`config.mk`:
```
export PLATFORM = ihp-sg13g2
export DESIGN_NAME = gol_gen_sched
export DESIGN_NICKNAME = d
export VERILOG_FILES = /design/src/rtl/gol_pkg.sv /design/src/rtl/gol_frame_div.sv /design/src/rtl/gol_gen_sched.sv
export SDC_FILE = /design/constraint.sdc
export NUM_CORES = 1
export LEC_CHECK = 0
export ABC_AREA = 1
export BUFFER_PORTS_ARGS = -buffer_cell sg13g2_buf_2
export CORE_ASPECT_RATIO = 0.8
export CORE_MARGIN = 25
export CORE_UTILIZATION = 40
export CTS_CLUSTER_SIZE = 4
export DETAILED_ROUTE_END_ITERATION = 8
export GPL_TIMING_DRIVEN = 0
export PLACE_DENSITY = 0.63
export SKIP_LAST_GASP = 1
export SLEW_MARGIN = 15
export SYNTH_ARGS = -nofsm -noshare
export SYNTH_HDL_FRONTEND = slang
export SYNTH_SLANG_ARGS = --single-unit
```
`constraint.sdc`:
```
create_clock -name clk -period 2.72 [get_ports clk]
set_input_delay 0.544 -clock clk [delete_from_list [all_inputs] [get_ports clk]]
set_output_delay 0.544 -clock clk [all_outputs]
set_load 0.02 [all_outputs]
```
`src/rtl/gol_pkg.sv`:
```
// Shared definitions for the Game of Life generation scheduler:
// scheduler state encoding, default grid size, address-width helper
// and the bank-select polarity.
package gol_pkg;

    typedef enum logic [1:0] {
        IDLE      = 2'd0,
        COMPUTE   = 2'd1,
        WAIT_SWAP = 2'd2,
        CLEAR     = 2'd3
    } gol_sched_state_t;

    // Default grid is 256 x 256 cells
    localparam int GRID_LOG2_DEFAULT = 8;

    // disp_sel value meaning "bank A is on screen"
    localparam logic BANK_A = 1'b0;

    // Cell addresses are {y, x}, each GRID_LOG2 bits wide
    function automatic int addr_w(input int grid_log2);
        return 2 * grid_log2;
    endfunction

endpackage

```
`src/rtl/gol_frame_div.sv`:
```
// Frame divider: counts enabled vblanks while running and emits a
// one-cycle tick when the count reaches max(frames_per_gen, 1).
// The tick is combinational; the scheduler registers everything it drives.
module gol_frame_div (
    input  logic       clk,
    input  logic       rst_n,
    input  logic       en,
    input  logic       vblank_start,
    input  logic       run,
    input  logic [7:0] frames_per_gen,
    input  logic       clear,
    output logic       tick
);

    logic [7:0] frame_cnt;
    logic [7:0] limit;
    logic [8:0] cnt_inc;
    logic       count;

    // A zero divisor behaves as one; >= keeps a lowered divisor from stalling
    always_comb begin
        limit   = (frames_per_gen == 8'd0) ? 8'd1 : frames_per_gen;
        cnt_inc = {1'b0, frame_cnt} + 9'd1;
        count   = en & vblank_start & run;
        tick    = count & (cnt_inc >= {1'b0, limit});
    end

    // Frame counter: restarts on a tick or an end-of-clear request
    always_ff @(posedge clk or negedge rst_n) begin
        if (!rst_n) begin
            frame_cnt <= 8'd0;
        end else if (clear || tick) begin
            frame_cnt <= 8'd0;
        end else if (count) begin
            frame_cnt <= cnt_inc[7:0];
        end
    end

endmodule

```
`src/rtl/gol_gen_sched.sv`:
```
// Generation scheduler for the double-buffered Game of Life grid.
// Paces the engine to the frame rate, swaps banks only in vblank and
// sweeps a clear through both banks. Define GOL_SCHED_STATS_EN to
// build the gen_count / late_count statistics counters.
module gol_gen_sched
    import gol_pkg::*;
#(
    parameter  int GRID_LOG2 = GRID_LOG2_DEFAULT,
    localparam int ADDR_W    = addr_w(GRID_LOG2)
) (
    input  logic              clk,
    input  logic              rst_n,
    input  logic              vblank_start,
    input  logic              run,
    input  logic [7:0]        frames_per_gen,
    input  logic              step_req,
    input  logic              clear_req,
    output logic              eng_start,
    input  logic              eng_done,
    output logic              disp_sel,
    output logic              clr_we,
    output logic [ADDR_W-1:0] clr_addr,
    output logic              busy,
    output logic [31:0]       gen_count,
    output logic [15:0]       late_count
);

    localparam logic [ADDR_W-1:0] ADDR_MAX = '1;

    gol_sched_state_t  state, state_next;
    logic              step_pend, step_pend_next, step_take;
    logic              clr_pend, clr_pend_next, clr_take;
    logic              eng_start_next, disp_sel_next, clr_we_next;
    logic [ADDR_W-1:0] clr_addr_next;
    logic              div_en, div_clear, div_tick;
    logic              clear_last;

    assign clear_last = (state == CLEAR) && (clr_addr == ADDR_MAX);
    assign div_en     = (state == IDLE) && !clr_pend && !step_pend;
    assign div_clear  = clear_last;

    gol_frame_div u_frame_div (
        .clk            (clk),
        .rst_n          (rst_n),
        .en             (div_en),
        .vblank_start   (vblank_start),
        .run            (run),
        .frames_per_gen (frames_per_gen),
        .clear          (div_clear),
        .tick           (div_tick)
    );

    // Next-state and next-output decode; clear outranks step outranks frame tick
    always_comb begin
        state_next     = state;
        eng_start_next = 1'b0;
        disp_sel_next  = disp_sel;
        clr_we_next    = 1'b0;
        clr_addr_next  = clr_addr;
        step_take      = 1'b0;
        clr_take       = 1'b0;
        case (state)
            IDLE: begin
                if (clr_pend) begin
                    clr_take      = 1'b1;
                    clr_we_next   = 1'b1;
                    clr_addr_next = '0;
                    state_next    = CLEAR;
                end else if (step_pend) begin
                    step_take      = 1'b1;
                    eng_start_next = 1'b1;
                    state_next     = COMPUTE;
                end else if (div_tick) begin
                    eng_start_next = 1'b1;
                    state_next     = COMPUTE;
                end
            end
            COMPUTE: begin
                if (eng_done) begin
                    state_next = WAIT_SWAP;
                end
            end
            WAIT_SWAP: begin
                if (vblank_start) begin
                    disp_sel_next = ~disp_sel;
                    state_next    = IDLE;
                end
            end
            CLEAR: begin
                if (clr_addr == ADDR_MAX) begin
                    clr_addr_next = '0;
                    state_next    = IDLE;
                end else begin
                    clr_we_next   = 1'b1;
                    clr_addr_next = clr_addr + 1'b1;
                end
            end
            default: state_next = IDLE;
        endcase
        step_pend_next = step_req  | (step_pend & ~step_take);
        clr_pend_next  = clear_req | (clr_pend  & ~clr_take);
    end

    // State, pending flags and registered outputs
    always_ff @(posedge clk or negedge rst_n) begin
        if (!rst_n) begin
            state     <= IDLE;
            step_pend <= 1'b0;
            clr_pend  <= 1'b0;
            eng_start <= 1'b0;
            disp_sel  <= BANK_A;
            clr_we    <= 1'b0;
            clr_addr  <= '0;
            busy      <= 1'b0;
        end else begin
            state     <= state_next;
            step_pend <= step_pend_next;
            clr_pend  <= clr_pend_next;
            eng_start <= eng_start_next;
            disp_sel  <= disp_sel_next;
            clr_we    <= clr_we_next;
            clr_addr  <= clr_addr_next;
            busy      <= (state_next != IDLE);
        end
    end

`ifdef GOL_SCHED_STATS_EN
    logic [31:0] gen_cnt;
    logic [15:0] late_cnt;

    // Generation counter (wraps) and late-vblank counter (saturates)
    always_ff @(posedge clk or negedge rst_n) begin
        if (!rst_n) begin
            gen_cnt  <= 32'd0;
            late_cnt <= 16'd0;
        end else begin
            if (clear_last) begin
                gen_cnt <= 32'd0;
            end else if ((state == WAIT_SWAP) && vblank_start) begin
                gen_cnt <= gen_cnt + 32'd1;
            end
            if ((state == COMPUTE) && vblank_start && run && (late_cnt != 16'hFFFF)) begin
                late_cnt <= late_cnt + 16'd1;
            end
        end
    end

    assign gen_count  = gen_cnt;
    assign late_count = late_cnt;
`else
    assign gen_count  = 32'd0;
    assign late_count = 16'd0;
`endif

endmodule

```
`ihp-sg13g2_excerpts/config.mk`:
```
# Some lines of ihp-sg13g2/config.mk
# A value set with ?= is a default, which the design's own settings replace.
export DONT_USE_CELLS += \
sg13g2_lgcp_1 \
sg13g2_sighold \
sg13g2_slgcp_1 \
sg13g2_dfrbp_2
export CORE_MARGIN ?= 17.5
export PLACE_DENSITY ?= 0.65
export MIN_ROUTING_LAYER    ?= Metal2
export MAX_ROUTING_LAYER    ?= Metal5
```
`ihp-sg13g2_excerpts/tech.lef`:
```
# Some lines of ihp-sg13g2/lef/sg13g2_tech.lef
LAYER Metal2
  TYPE ROUTING ;
  DIRECTION VERTICAL ;
  PITCH 0.48 ;
  WIDTH 0.20 ;
END Metal2
LAYER Metal3
  TYPE ROUTING ;
  DIRECTION HORIZONTAL ;
  PITCH 0.42 ;
  WIDTH 0.20 ;
END Metal3
LAYER Metal4
  TYPE ROUTING ;
  DIRECTION VERTICAL ;
  PITCH 0.48 ;
  WIDTH 0.20 ;
END Metal4
LAYER Metal5
  TYPE ROUTING ;
  DIRECTION HORIZONTAL ;
  PITCH 0.42 ;
  WIDTH 0.20 ;
END Metal5
# Some lines of ihp-sg13g2/lef/sg13g2_stdcell.lef
SITE CoreSite
  CLASS CORE ;
  SIZE 0.48 BY 3.78 ;
END CoreSite
```
`ihp-sg13g2_excerpts/setRC.tcl`:
```
# Some lines of ihp-sg13g2/setRC.tcl
# kohm/um and pF/um, for estimates until the routed wires are extracted.
set_layer_rc -layer Metal2 -resistance 2.53519E-03 -capacitance 1.69121E-04
set_layer_rc -layer Metal3 -resistance 1.54329E-03 -capacitance 1.82832E-04
set_layer_rc -layer Metal4 -resistance 6.31424E-04 -capacitance 1.66454E-04
set_layer_rc -layer Metal5 -resistance 6.84051E-04 -capacitance 8.57431E-05
set_wire_rc -signal -resistance 2.07259E-03 -capacitance 1.73072E-04
set_wire_rc -clock -resistance 2.48603E-03 -capacitance 1.44812E-04
```
`ihp-sg13g2_excerpts/cells.lib`:
```
/* Parts of the Liberty data used for synthesis and timing (excerpt, values as in the source).
   Cells: for some kinds of gate, the type with the most total area after synthesis (run 1). It also
   covers part of the worst setup path after layout (run 1). Some of that path's arcs have their
   delay table, with only the index points near the path's slews and loads. Further tables are
   examples, with their first few index points only. Other cells, attributes and tables are omitted.
   */
/* ihp-sg13g2/lib/sg13g2_stdcell_typ_1p20V_25C.lib */
library (sg13g2_stdcell_typ_1p20V_25C) {
  delay_model : table_lookup;
  capacitive_load_unit (1,pf);
  leakage_power_unit : "1pW";
  time_unit : "1ns";
  voltage_unit : "1V";
  nom_temperature : 25;
  nom_voltage : 1.2;
  operating_conditions (sg13g2_stdcell_typ_1p20V_25C) {
    process : 1;
    temperature : 25;
    voltage : 1.2;
  }
  power_lut_template (POWER_7x7ds1) {
    variable_1 : input_transition_time;
    variable_2 : total_output_net_capacitance;
  }
  lu_table_template (TIMING_DELAY_7x7ds1) {
    variable_1 : input_net_transition;
    variable_2 : total_output_net_capacitance;
  }
  power_lut_template (passive_POWER_7x1ds1) {
    variable_1 : input_transition_time;
  }
  cell (sg13g2_buf_1) {
    area : 7.2576;
    cell_leakage_power : 110.317;
    pin (X) {
      direction : "output";
      function : "A";
      max_capacitance : 0.3;
      internal_power () {
        related_pin : "A";
        rise_power (POWER_7x7ds1) {
          index_1 ("0.0186, 0.0966, 0.174");
          index_2 ("0.001, 0.0234, 0.039");
          values ( \
            "0.00571442, 0.00612442, 0.00611389", \
            "0.00544305, 0.00577911, 0.00585591", \
            "0.00548104, 0.00572757, 0.00573619" \
          );
        }
      }
    }
    pin (A) {
      direction : "input";
      capacitance : 0.00226339;
      rise_capacitance : 0.00229273;
      fall_capacitance : 0.00223405;
    }
  }
  cell (sg13g2_buf_2) {
    area : 9.072;
    pin (X) {
      direction : "output";
      function : "A";
      max_capacitance : 0.6;
      timing () {
        related_pin : "A";
        timing_sense : positive_unate;
        timing_type : combinational;
        cell_fall (TIMING_DELAY_7x7ds1) {
          index_1 ("0.0966, 0.174");
          index_2 ("0.001, 0.0468");
          values ( \
            "0.0973287, 0.160149", \
            "0.121182, 0.185907" \
          );
        }
      }
    }
    pin (A) {
      direction : "input";
      capacitance : 0.00261926;
      rise_capacitance : 0.002663;
      fall_capacitance : 0.00257552;
    }
  }
  cell (sg13g2_dfrbpq_1) {
    area : 48.9888;
    cell_leakage_power : 510.516;
    pin (Q) {
      direction : "output";
      function : "IQ";
      max_capacitance : 0.3;
      timing () {
        related_pin : "CLK";
        timing_sense : non_unate;
        timing_type : rising_edge;
        cell_rise (TIMING_DELAY_7x7ds1) {
          index_1 ("0.0186, 0.0966");
          index_2 ("0.001, 0.0234, 0.039");
          values ( \
            "0.156312, 0.221556, 0.264872", \
            "0.193883, 0.259702, 0.303134" \
          );
        }
      }
    }
    pin (CLK) {
      direction : "input";
      capacitance : 0.00276968;
      rise_capacitance : 0.00296935;
      fall_capacitance : 0.00253673;
      internal_power () {
        rise_power (passive_POWER_7x1ds1) {
          index_1 ("0.0186, 0.0966");
          values ( \
            "0.0110468, 0.0106605" \
          );
        }
      }
    }
    pin (D) {
      direction : "input";
      capacitance : 0.00141962;
      rise_capacitance : 0.00140953;
      fall_capacitance : 0.00142972;
    }
    pin (RESET_B) {
      direction : "input";
      capacitance : 0.00508666;
      rise_capacitance : 0.00509659;
      fall_capacitance : 0.00507838;
    }
    ff (IQ,IQN) {
      clear : "RESET_B'";
      clocked_on : "CLK";
      next_state : "D";
    }
  }
  cell (sg13g2_nand2_1) {
    area : 7.2576;
    cell_leakage_power : 81.2456;
    pin (Y) {
      direction : "output";
      function : "!(A*B)";
      max_capacitance : 0.3;
    }
    pin (A) {
      direction : "input";
      capacitance : 0.00288593;
      rise_capacitance : 0.00292764;
      fall_capacitance : 0.00284422;
    }
    pin (B) {
      direction : "input";
      capacitance : 0.00297812;
      rise_capacitance : 0.00309603;
      fall_capacitance : 0.0028602;
    }
  }
  cell (sg13g2_nand4_1) {
    area : 10.8864;
    pin (Y) {
      direction : "output";
      function : "!(A*B*C*D)";
      max_capacitance : 0.3;
      timing () {
        related_pin : "A";
        timing_sense : negative_unate;
        timing_type : combinational;
        cell_fall (TIMING_DELAY_7x7ds1) {
          index_1 ("0.0186, 0.0966, 0.174, 0.3294");
          index_2 ("0.001, 0.0234, 0.039, 0.0648");
          values ( \
            "0.0571422, 0.23621, 0.358715, 0.560983", \
            "0.0832838, 0.269501, 0.392465, 0.595222", \
            "0.101703, 0.302745, 0.426483, 0.629321", \
            "0.128065, 0.362824, 0.492718, 0.69756" \
          );
        }
      }
    }
    pin (A) {
      direction : "input";
      capacitance : 0.00287103;
      rise_capacitance : 0.00290247;
      fall_capacitance : 0.00283958;
    }
    pin (B) {
      direction : "input";
      capacitance : 0.00301034;
      rise_capacitance : 0.00310698;
      fall_capacitance : 0.00291369;
    }
    pin (C) {
      direction : "input";
      capacitance : 0.00302907;
      rise_capacitance : 0.00313842;
      fall_capacitance : 0.00291972;
    }
    pin (D) {
      direction : "input";
      capacitance : 0.00299934;
      rise_capacitance : 0.00312127;
      fall_capacitance : 0.00287742;
    }
  }
  cell (sg13g2_nor3_2) {
    area : 16.3296;
    pin (Y) {
      direction : "output";
      function : "!(A+B+C)";
      max_capacitance : 0.6;
      timing () {
        related_pin : "C";
        timing_sense : negative_unate;
        timing_type : combinational;
        cell_rise (TIMING_DELAY_7x7ds1) {
          index_1 ("0.0186, 0.0966, 0.174, 0.3294");
          index_2 ("0.001, 0.0468");
          values ( \
            "0.0462979, 0.253526", \
            "0.0695274, 0.282839", \
            "0.0837911, 0.313448", \
            "0.103388, 0.372808" \
          );
        }
      }
    }
    pin (A) {
      direction : "input";
      capacitance : 0.00575969;
      rise_capacitance : 0.00569391;
      fall_capacitance : 0.00582547;
    }
    pin (B) {
      direction : "input";
      capacitance : 0.0057518;
      rise_capacitance : 0.00575015;
      fall_capacitance : 0.00575344;
    }
    pin (C) {
      direction : "input";
      capacitance : 0.00557185;
      rise_capacitance : 0.00574315;
      fall_capacitance : 0.00540054;
    }
  }
}
```
# Cells and area after synthesis (run 1), for the excerpt's cell types
synth_cells_by_type:
  columns: ["cell_type", "count", "total_area_um2"]
  rows:
  - ["dfrbpq_1", 32, 1567.6]
  - ["buf_1", 52, 377.4]
  - ["nand2_1", 42, 304.8]
  - ["nand4_1", 6, 65.3]
  - ["nor3_2", 3, 49.0]
  - ["buf_2", 1, 9.1]
  - ["types not in the excerpt (17)", 146, 1197.4]
  - ["total", 282, 3570.6]

# Cell delays on the worst setup path of the routed design (run 1)
# With extracted wires. A load is pins plus wire; the timer also models wire resistance, so a delay can differ from the table's value at that load.
layout_path_start:
  path_type: "register to register"
  launch_clk_at_ns: 0.2184
layout_path_arcs:
  columns: ["cell_type", "arc", "edge_in_out", "input_wire_delay_ns", "in_slew_ns", "fanout", "output_load_pF", "arc_delay_ns", "out_arrival_ns"]
  rows:
  - ["dfrbpq_1", "CLK to Q", "rise to rise", 0.0000, 0.0386, 5, 0.0232, 0.2307, 0.4491]
  - ["nand2_2", "A to Y", "rise to fall", 0.0002, 0.1005, 4, 0.0202, 0.1005, 0.5497]
  - ["nor3_2", "C to Y", "fall to rise", 0.0002, 0.0813, 2, 0.0114, 0.1132, 0.6631]
  - ["nand4_1", "A to Y", "rise to fall", 0.0002, 0.1110, 4, 0.0237, 0.2777, 0.9410]
  - ["nor3_2", "C to Y", "fall to rise", 0.0004, 0.2839, 2, 0.0093, 0.1443, 1.0857]
  - ["nand4_1", "A to Y", "rise to fall", 0.0001, 0.1271, 4, 0.0177, 0.2334, 1.3193]
  - ["nor3_2", "C to Y", "fall to rise", 0.0002, 0.2281, 4, 0.0157, 0.1686, 1.4880]
  - ["nand4_1", "A to Y", "rise to fall", 0.0002, 0.1537, 1, 0.0048, 0.1307, 1.6189]
  - ["buf_2", "A to X", "fall to fall", 0.0000, 0.1073, 8, 0.0358, 0.1483, 1.7672]
  - ["nand3_1", "A to Y", "fall to rise", 0.0004, 0.0683, 1, 0.0042, 0.0516, 1.8192]
  - ["nand2b_1", "B to Y", "rise to fall", 0.0000, 0.0575, 1, 0.0042, 0.0639, 1.8832]
layout_path_end:
  t_arrival_ns: 1.8832
  required_time_ns: 2.8188
  path_slack_ns: 0.9355

==> results.py, run 1 <==
metrics = {
    "power": {
        "pwr-share-seq_pct": 57.8,
        "power_switching_w": 0.000370,
        "intPower_w": 0.000974,
        "power.leakage_nw": 257,
        "power_density_nw_per_um2": 305,
        "combPwrFrac_pct": 25.5,
        "clock_power_share_pct": 16.8,
        "ir_worst_vdd_mv": 7.02,
        "total_power_w": 0.00134,
        "swShare_pct": 27.5,
    },
    "clock_tree": {
        "cts_max_path_buffers": 2,
        "cts.sinks": 32,
        "cts_made_buffers": 9,
        "cts-root-buf": "buf_4",
        "clk_latency_ns": 0.22,
        "ctsResizeCount": 0,
        "cts_setup_buffers": 0,
        "cts_max_level": 3,
        "clkTransAtPathRegs_ns": 0.04,
        "holdBufCountCts": 0,
        "cts_tree": "built",
    },
    "timing": {
        "fin_ws_ns": 0.936,
        "hold_slack_ns": 0.286,
        "drv_fanout": 0,
        "timing.fmax_mhz": 560,
        "max_slew_margin_pct": 88.7,
        "worstMarginPinSlew_ns": 0.284,
        "hold_viol_final": 0,
        "fin_skew_ns": 0.00428,
        "rsz0062_at_grt": "false",
        "min_period_ns": 1.78,
        "setup_violations": 0,
        "period_share_pct": 65.6,
        "drv_slew": 0,
        "fin_tns_setup_ns": 0,
    },
    "layout": {
        "final_common_cell": "buf_1",
        "diodes": 0,
        "nNetsFinal": 397,
        "syn2layout_area_growth_pct": 23.5,
        "final_area_sq_um": 4410,
        "final_layout_size_suffix_gt1_share_pct": 14.2,
        "final_cell_mix": "buf_1 (60), tielo (48), nand2_1 (42)",
    },
    "grt": {
        "grt_first_pass_wirelength_um": 12100,
        "antenna_found_initial": 0,
        "grt-ovfl-total": 0,
        "grt_start_max_net_pins": 9,
        "grt_usage_pct": 5.23,
        "grt_pass1_vias": 1949,
    },
    "routing": {
        "drt_first_pass_iters": 4,
        "drtIter0Drc": 71,
        "totalWireLength_um": 7930,
        "num_vias": 1841,
        "drc": 0,
        "drt.antenna.violating_nets": 0,
        "viasPerCell": 4.84,
        "wl_metal4_um": 128,
        "metal2_length_um": 3750,
        "wl_per_cell_um": 20.9,
        "route.metal3.wl_um": 4040,
    },
    "floorplanning": {
        "row_count": 21,
        "tap_cells": 0,
        "core_sq_um": 8340,
        "start_util_pct": 42.8,
        "die_area_sq_um": 20900,
        "fp.dieH_um": 135,
        "die_width_um": 156,
        "io_pins": 83,
    },
    "yosys": {
        "yosysTopAreaCell": "dfrbpq_1",
        "ys_warn_count": 1,
        "synthesis.area_sq_um": 3570,
        "synth_top_area_share_pct": 43.9,
        "synth_seq_cells": 32,
        "yosysSeqAreaShare_pct": 43.9,
        "synth.distinct_cells": 23,
        "synthCells": 282,
        "syn_avg_cell_area_sq_um": 12.7,
        "yosys-top-cells-area": "dfrbpq_1 (44%), buf_1 (11%), nand2_1 (8.5%), nand3_1 (6.1%), inv_1 (5.8%)",
    },
    "worst_setup_path": {
        "critPathCaptureType": "flop",
        "path_buf_inv": 1,
        "max_stage_delay_ns": 0.28,
        "path_cells": "nand2_2 > nor3_2 > nand4_1 > nor3_2 > nand4_1 > nor3_2 > nand4_1 > buf_2 > nand3_1 > nand2b_1",
        "worstPathArrival_ns": 1.88,
        "criticalPathCategory": "reg2reg",
        "crit_fanout": 8,
        "worstSetupStartpointType": "flop",
        "cp.required_ns": 2.82,
        "crit_slowest_cell": "nand4_1",
        "r2r_setup_slack_ns": 0.94,
        "crit_family": "simple AND/OR/NAND/NOR gates",
    },
    "place": {
        "postPlaceCellArea_sq_um": 4280,
        "gp_congestion": 0.576,
        "preCtsSetupSlack_ns": 0.979,
        "place_hpwl_um": 6580,
        "numPortBuffers": 34,
    },
    "job": {
        "max_cap_violations": 0,
    },
    "run_status": {
        "outcome": "completed",
    },
    "worst_hold_path": {
        "hold_class": "reg2reg",
    },
}
layout make-up:
type / instances / area, sq um
inverters: 39 / 214
clock buffers: 9 / 131
repair buffers: 42 / 367
plain buffers: 53 / 386
multi-input cells: 157 / 1400
tie cells: 48 / 348
flip-flops and latches: 32 / 1570
fillers: 529 / 3940
metal layers:
metal	track usage [%]	share of wire (%)
Metal4	0	1.6
Metal2	11.4	47
Metal5	0	0.20
Metal3	9.68	51
flip-flops by register name, indices dropped and copies added (netlist names):
signal and count:
busy 1, state 2, clr_we 1, u_frame_div.frame_cnt 8
disp_sel 1, clr_pend 1, eng_start 1, step_pend 1
clr_addr 16
power groups by stage:
stage | Sequential (W) | Clock, W | Combinational, W
2_1_floorplan | 0.000807 | 0 | 0.000197
3_5_place_dp | 0.000784 | 0 | 0.000341
3_3_place_gp | 0.000782 | 0 | 0.000326
6_report | 0.000777 | 0.000225 | 0.000342
5_1_grt | 0.000786 | 0.000248 | 0.000389
4_1_cts | 0.000778 | 0.000233 | 0.000343
per-stage QoR:
stage | utilization, % | instances
6_report | 52.8 | 380
3_3_place_gp | 50.6 | 363
2_1_floorplan | - | 329
5_1_grt | 52.8 | 380
3_5_place_dp | 51.3 | 371
4_1_cts | 52.8 | 380
synth_stat cells:
cell / instances
inv_1: 38
nand4_1: 6
buf_2: 1
nand3_1: 24
nor2b_2: 1
a21oi_1: 12
buf_1: 52
nand2_2: 5
or2_1: 2
nand2_1: 42
xnor2_1: 4
tielo: 1
a21o_1: 1
nor3_1: 9
dfrbpq_1: 32
xor2_1: 1
o21ai_1: 15
nor2_1: 19
inv_2: 1
nand2b_1: 9
a22oi_1: 3
nor2b_1: 1
nor3_2: 3
final timing paths:
kind | startpoint | to | cells past startpoint
max | clr_addr[0]$_DFFE_PN0P_ | u_frame_div.frame_cnt[7]$_DFFE_PN0P_ | 10
min in group asynchronous | rst_n | clr_addr[6]$_DFFE_PN0P_ | 2
max in group asynchronous | rst_n | clr_addr[5]$_DFFE_PN0P_ | 3
min | disp_sel$_DFFE_PN0P_ | disp_sel$_DFFE_PN0P_ | 1
min reg2reg | disp_sel$_DFFE_PN0P_ | disp_sel$_DFFE_PN0P_ | 1
max reg2reg | clr_addr[0]$_DFFE_PN0P_ | u_frame_div.frame_cnt[7]$_DFFE_PN0P_ | 10
logic make-up (layout without fill, tap and decap cells):
logic type | count (synthesis) | in the layout | share of synthesized area [%]
flip-flops | 32 | 32 | 43.9
buffers and inverters | 92 | 143 | 16.8
AND/OR/NAND/NOR | 121 | 121 | 28.9
other | 1 | 48 | 0.203
XOR/XNOR | 5 | 5 | 2.03
AO/OA/AOI/OAI | 31 | 31 | 8.13
Note: power is estimated with default switching activity, not from simulation.
==> inputs of run 2 (changes only) <==
- PLACE_DENSITY: 0.63 -> 0.65
- clock period: 2.72 -> 1.5 ns (I/O delays scaled with it)
==> results.py, run 2 (synthesis gave the netlist of run 1 again) <==
metrics = {
    "floorplanning": {
        "tap_cells": 0,
        "row_count": 21,
        "fp.dieH_um": 135,
        "io_pins": 83,
        "core_sq_um": 8340,
        "die_area_sq_um": 20900,
        "die_width_um": 156,
        "start_util_pct": 42.8,
    },
    "worst_hold_path": {
        "hold_class": "in2reg",
    },
    "routing": {
        "drtIter0Drc": 88,
        "num_vias": 1942,
        "totalWireLength_um": 8170,
        "viasPerCell": 4.65,
        "metal2_length_um": 3980,
        "drt_first_pass_iters": 4,
        "wl_metal4_um": 180,
        "drc": 0,
        "wl_per_cell_um": 19.6,
        "route.metal3.wl_um": 4020,
        "drt.antenna.violating_nets": 0,
    },
    "clock_tree": {
        "cts-root-buf": "buf_4",
        "clkTransAtPathRegs_ns": 0.04,
        "cts_made_buffers": 9,
        "cts_tree": "built",
        "clk_latency_ns": 0.22,
        "cts.sinks": 32,
        "cts_max_level": 3,
        "cts_max_path_buffers": 2,
    },
    "worst_setup_path": {
        "r2r_setup_slack_ns": 0.05,
        "max_stage_delay_ns": 0.19,
        "worstReg2RegStart": "clr_addr[0]$_DFFE_PN0P_",
        "crit_start": "clr_addr[0]$_DFFE_PN0P_",
        "rr_endpoint": "busy$_DFF_PN0_",
        "criticalPathCategory": "reg2reg",
        "path_buf_inv": 1,
        "crit_fanout": 3,
        "cpMostUsedCell": "nand2_2",
        "crit_family": "simple AND/OR/NAND/NOR gates",
        "worstPathArrival_ns": 1.56,
        "cp.required_ns": 1.61,
        "worstSetupStartpointType": "flop",
        "path_cells": "nand2_2 > nor3_2 > nand4_1 > buf_2 > nor3_2 > nand4_1 > nor3_2 > nand3_1 > nand2_2 > nand2_2 > nor2b_2 > nand2_2",
        "critPathCaptureType": "flop",
        "crit_slowest_cell": "dfrbpq_2",
        "worstSetupPathDepth": 12,
        "crit_end": "busy$_DFF_PN0_",
        "r2r_cells": 12,
    },
    "layout": {
        "final_common_cell": "buf_1",
        "nNetsFinal": 428,
        "diodes": 0,
        "multiInputGateArea_sq_um": 1460,
        "seq_area_sq_um": 1580,
        "fin_util_pct": 57.2,
        "reg_top3": "clr_addr x16, u_frame_div.frame_cnt x8, state x2",
        "syn2layout_area_growth_pct": 33.6,
        "largest_register_ffs": 16,
        "final_layout_size_suffix_gt1_share_pct": 18.4,
        "final_cell_mix": "buf_1 (95), tielo (48), inv_1 (37)",
        "final_cells": 418,
        "fill_cells": 493,
        "largest_register": "clr_addr",
    },
    "power": {
        "power.leakage_nw": 241,
        "power_density_nw_per_um2": 534,
        "ir_worst_vdd_mv": 26.7,
        "total_power_w": 0.00255,
    },
    "timing": {
        "rsz0062_at_grt": "true",
        "timing.fmax_mhz": 688,
        "hold_viol_final": 0,
        "period_share_pct": 96.9,
        "drv_slew": 0,
        "fin_tns_setup_ns": 0,
        "min_period_ns": 1.45,
        "fin_skew_ns": 0.00508,
        "setup_violations": 0,
        "drv_fanout": 0,
        "worstMarginPinSlew_ns": 0.245,
        "hold_slack_ns": 0.238,
        "max_slew_margin_pct": 90.2,
    },
    "run_status": {
        "outcome": "completed",
    },
    "place": {
        "place_hpwl_um": 6210,
        "gp_congestion": 0.535,
        "dp_cells": 371,
        "numPortBuffers": 34,
    },
    "grt": {
        "grt_start_max_net_pins": 9,
        "grt_pass1_vias": 1943,
        "grt_first_pass_wirelength_um": 11900,
        "antenna_found_initial": 0,
        "grt-ovfl-total": 0,
        "grt_usage_pct": 5.18,
    },
    "job": {
        "max_cap_violations": 0,
    },
}
==> run 2: cell count changes in the layout (fill, tap and decap cells not counted), sizes merged <==
cell  change
buf      +38
==> run 2: layer usage <==
| metal | vias up | global-route usage, % | share of wire [%] |
|---|---|---|---|
| Metal1 | 1092 | - | - |
| Metal2 | 816 | 11.8 | 49 |
| Metal3 | 34 | 9.19 | 49 |
| Metal4 | 0 | 0 | 2.2 |
| Metal5 | - | 0 | 0 |
==> run 2: repair_timing <==
item,in CTS,in global routing
endpoints found under the setup margin,14,18
pin swaps,4,17
hold buffers,0,0
setup buffers,15,19
gates resized for setup,1,20
==> run 2: worst min-delay path by stage <==
| stage | start | to | slack (ns) | cells after the start |
|---|---|---|---|---|
| after global placement | disp_sel$_DFFE_PN0P_ | disp_sel$_DFFE_PN0P_ | 0.27 | 1 |
| final | step_req | step_pend$_DFF_PN0_ | 0.24 | 2 |
| after global routing | step_req | step_pend$_DFF_PN0_ | 0.22 | 2 |
| after floorplan | u_frame_div.frame_cnt[7]$_DFFE_PN0P_ | u_frame_div.frame_cnt[7]$_DFFE_PN0P_ | 0.28 | 2 |
| after CTS | step_req | step_pend$_DFF_PN0_ | 0.23 | 2 |
| after detailed placement | disp_sel$_DFFE_PN0P_ | disp_sel$_DFFE_PN0P_ | 0.28 | 1 |
==> run 2: layout make-up <==
class,instances,share of cell area [%]
Inverter,39,4.52
Clock buffer,16,3.80
Sequential cell,32,33.0
Timing Repair Buffer,73,12.6
Tie cell,48,7.30
Buffer,53,8.21
Multi-Input combinational cell,157,30.5
==> run 2: power breakdown <==
part	internal, W	total, W	switching, W
Combinational	0.000224	0.000664	0.000440
Clock	0.000271	0.000479	0.000207
Sequential	0.00135	0.00141	0.0000558
Total	0.00185	0.00255	0.000703
==> run 2: through the flow <==
step / instance area, sq um / worst slack [ns]
after floorplan: 3920 / 0.0151
after global placement: 4220 / -0.165
after detailed placement: 4280 / -0.165
after CTS: 4580 / 0.00380
after global routing: 4770 / -0.118
final: 4770 / 0.0469
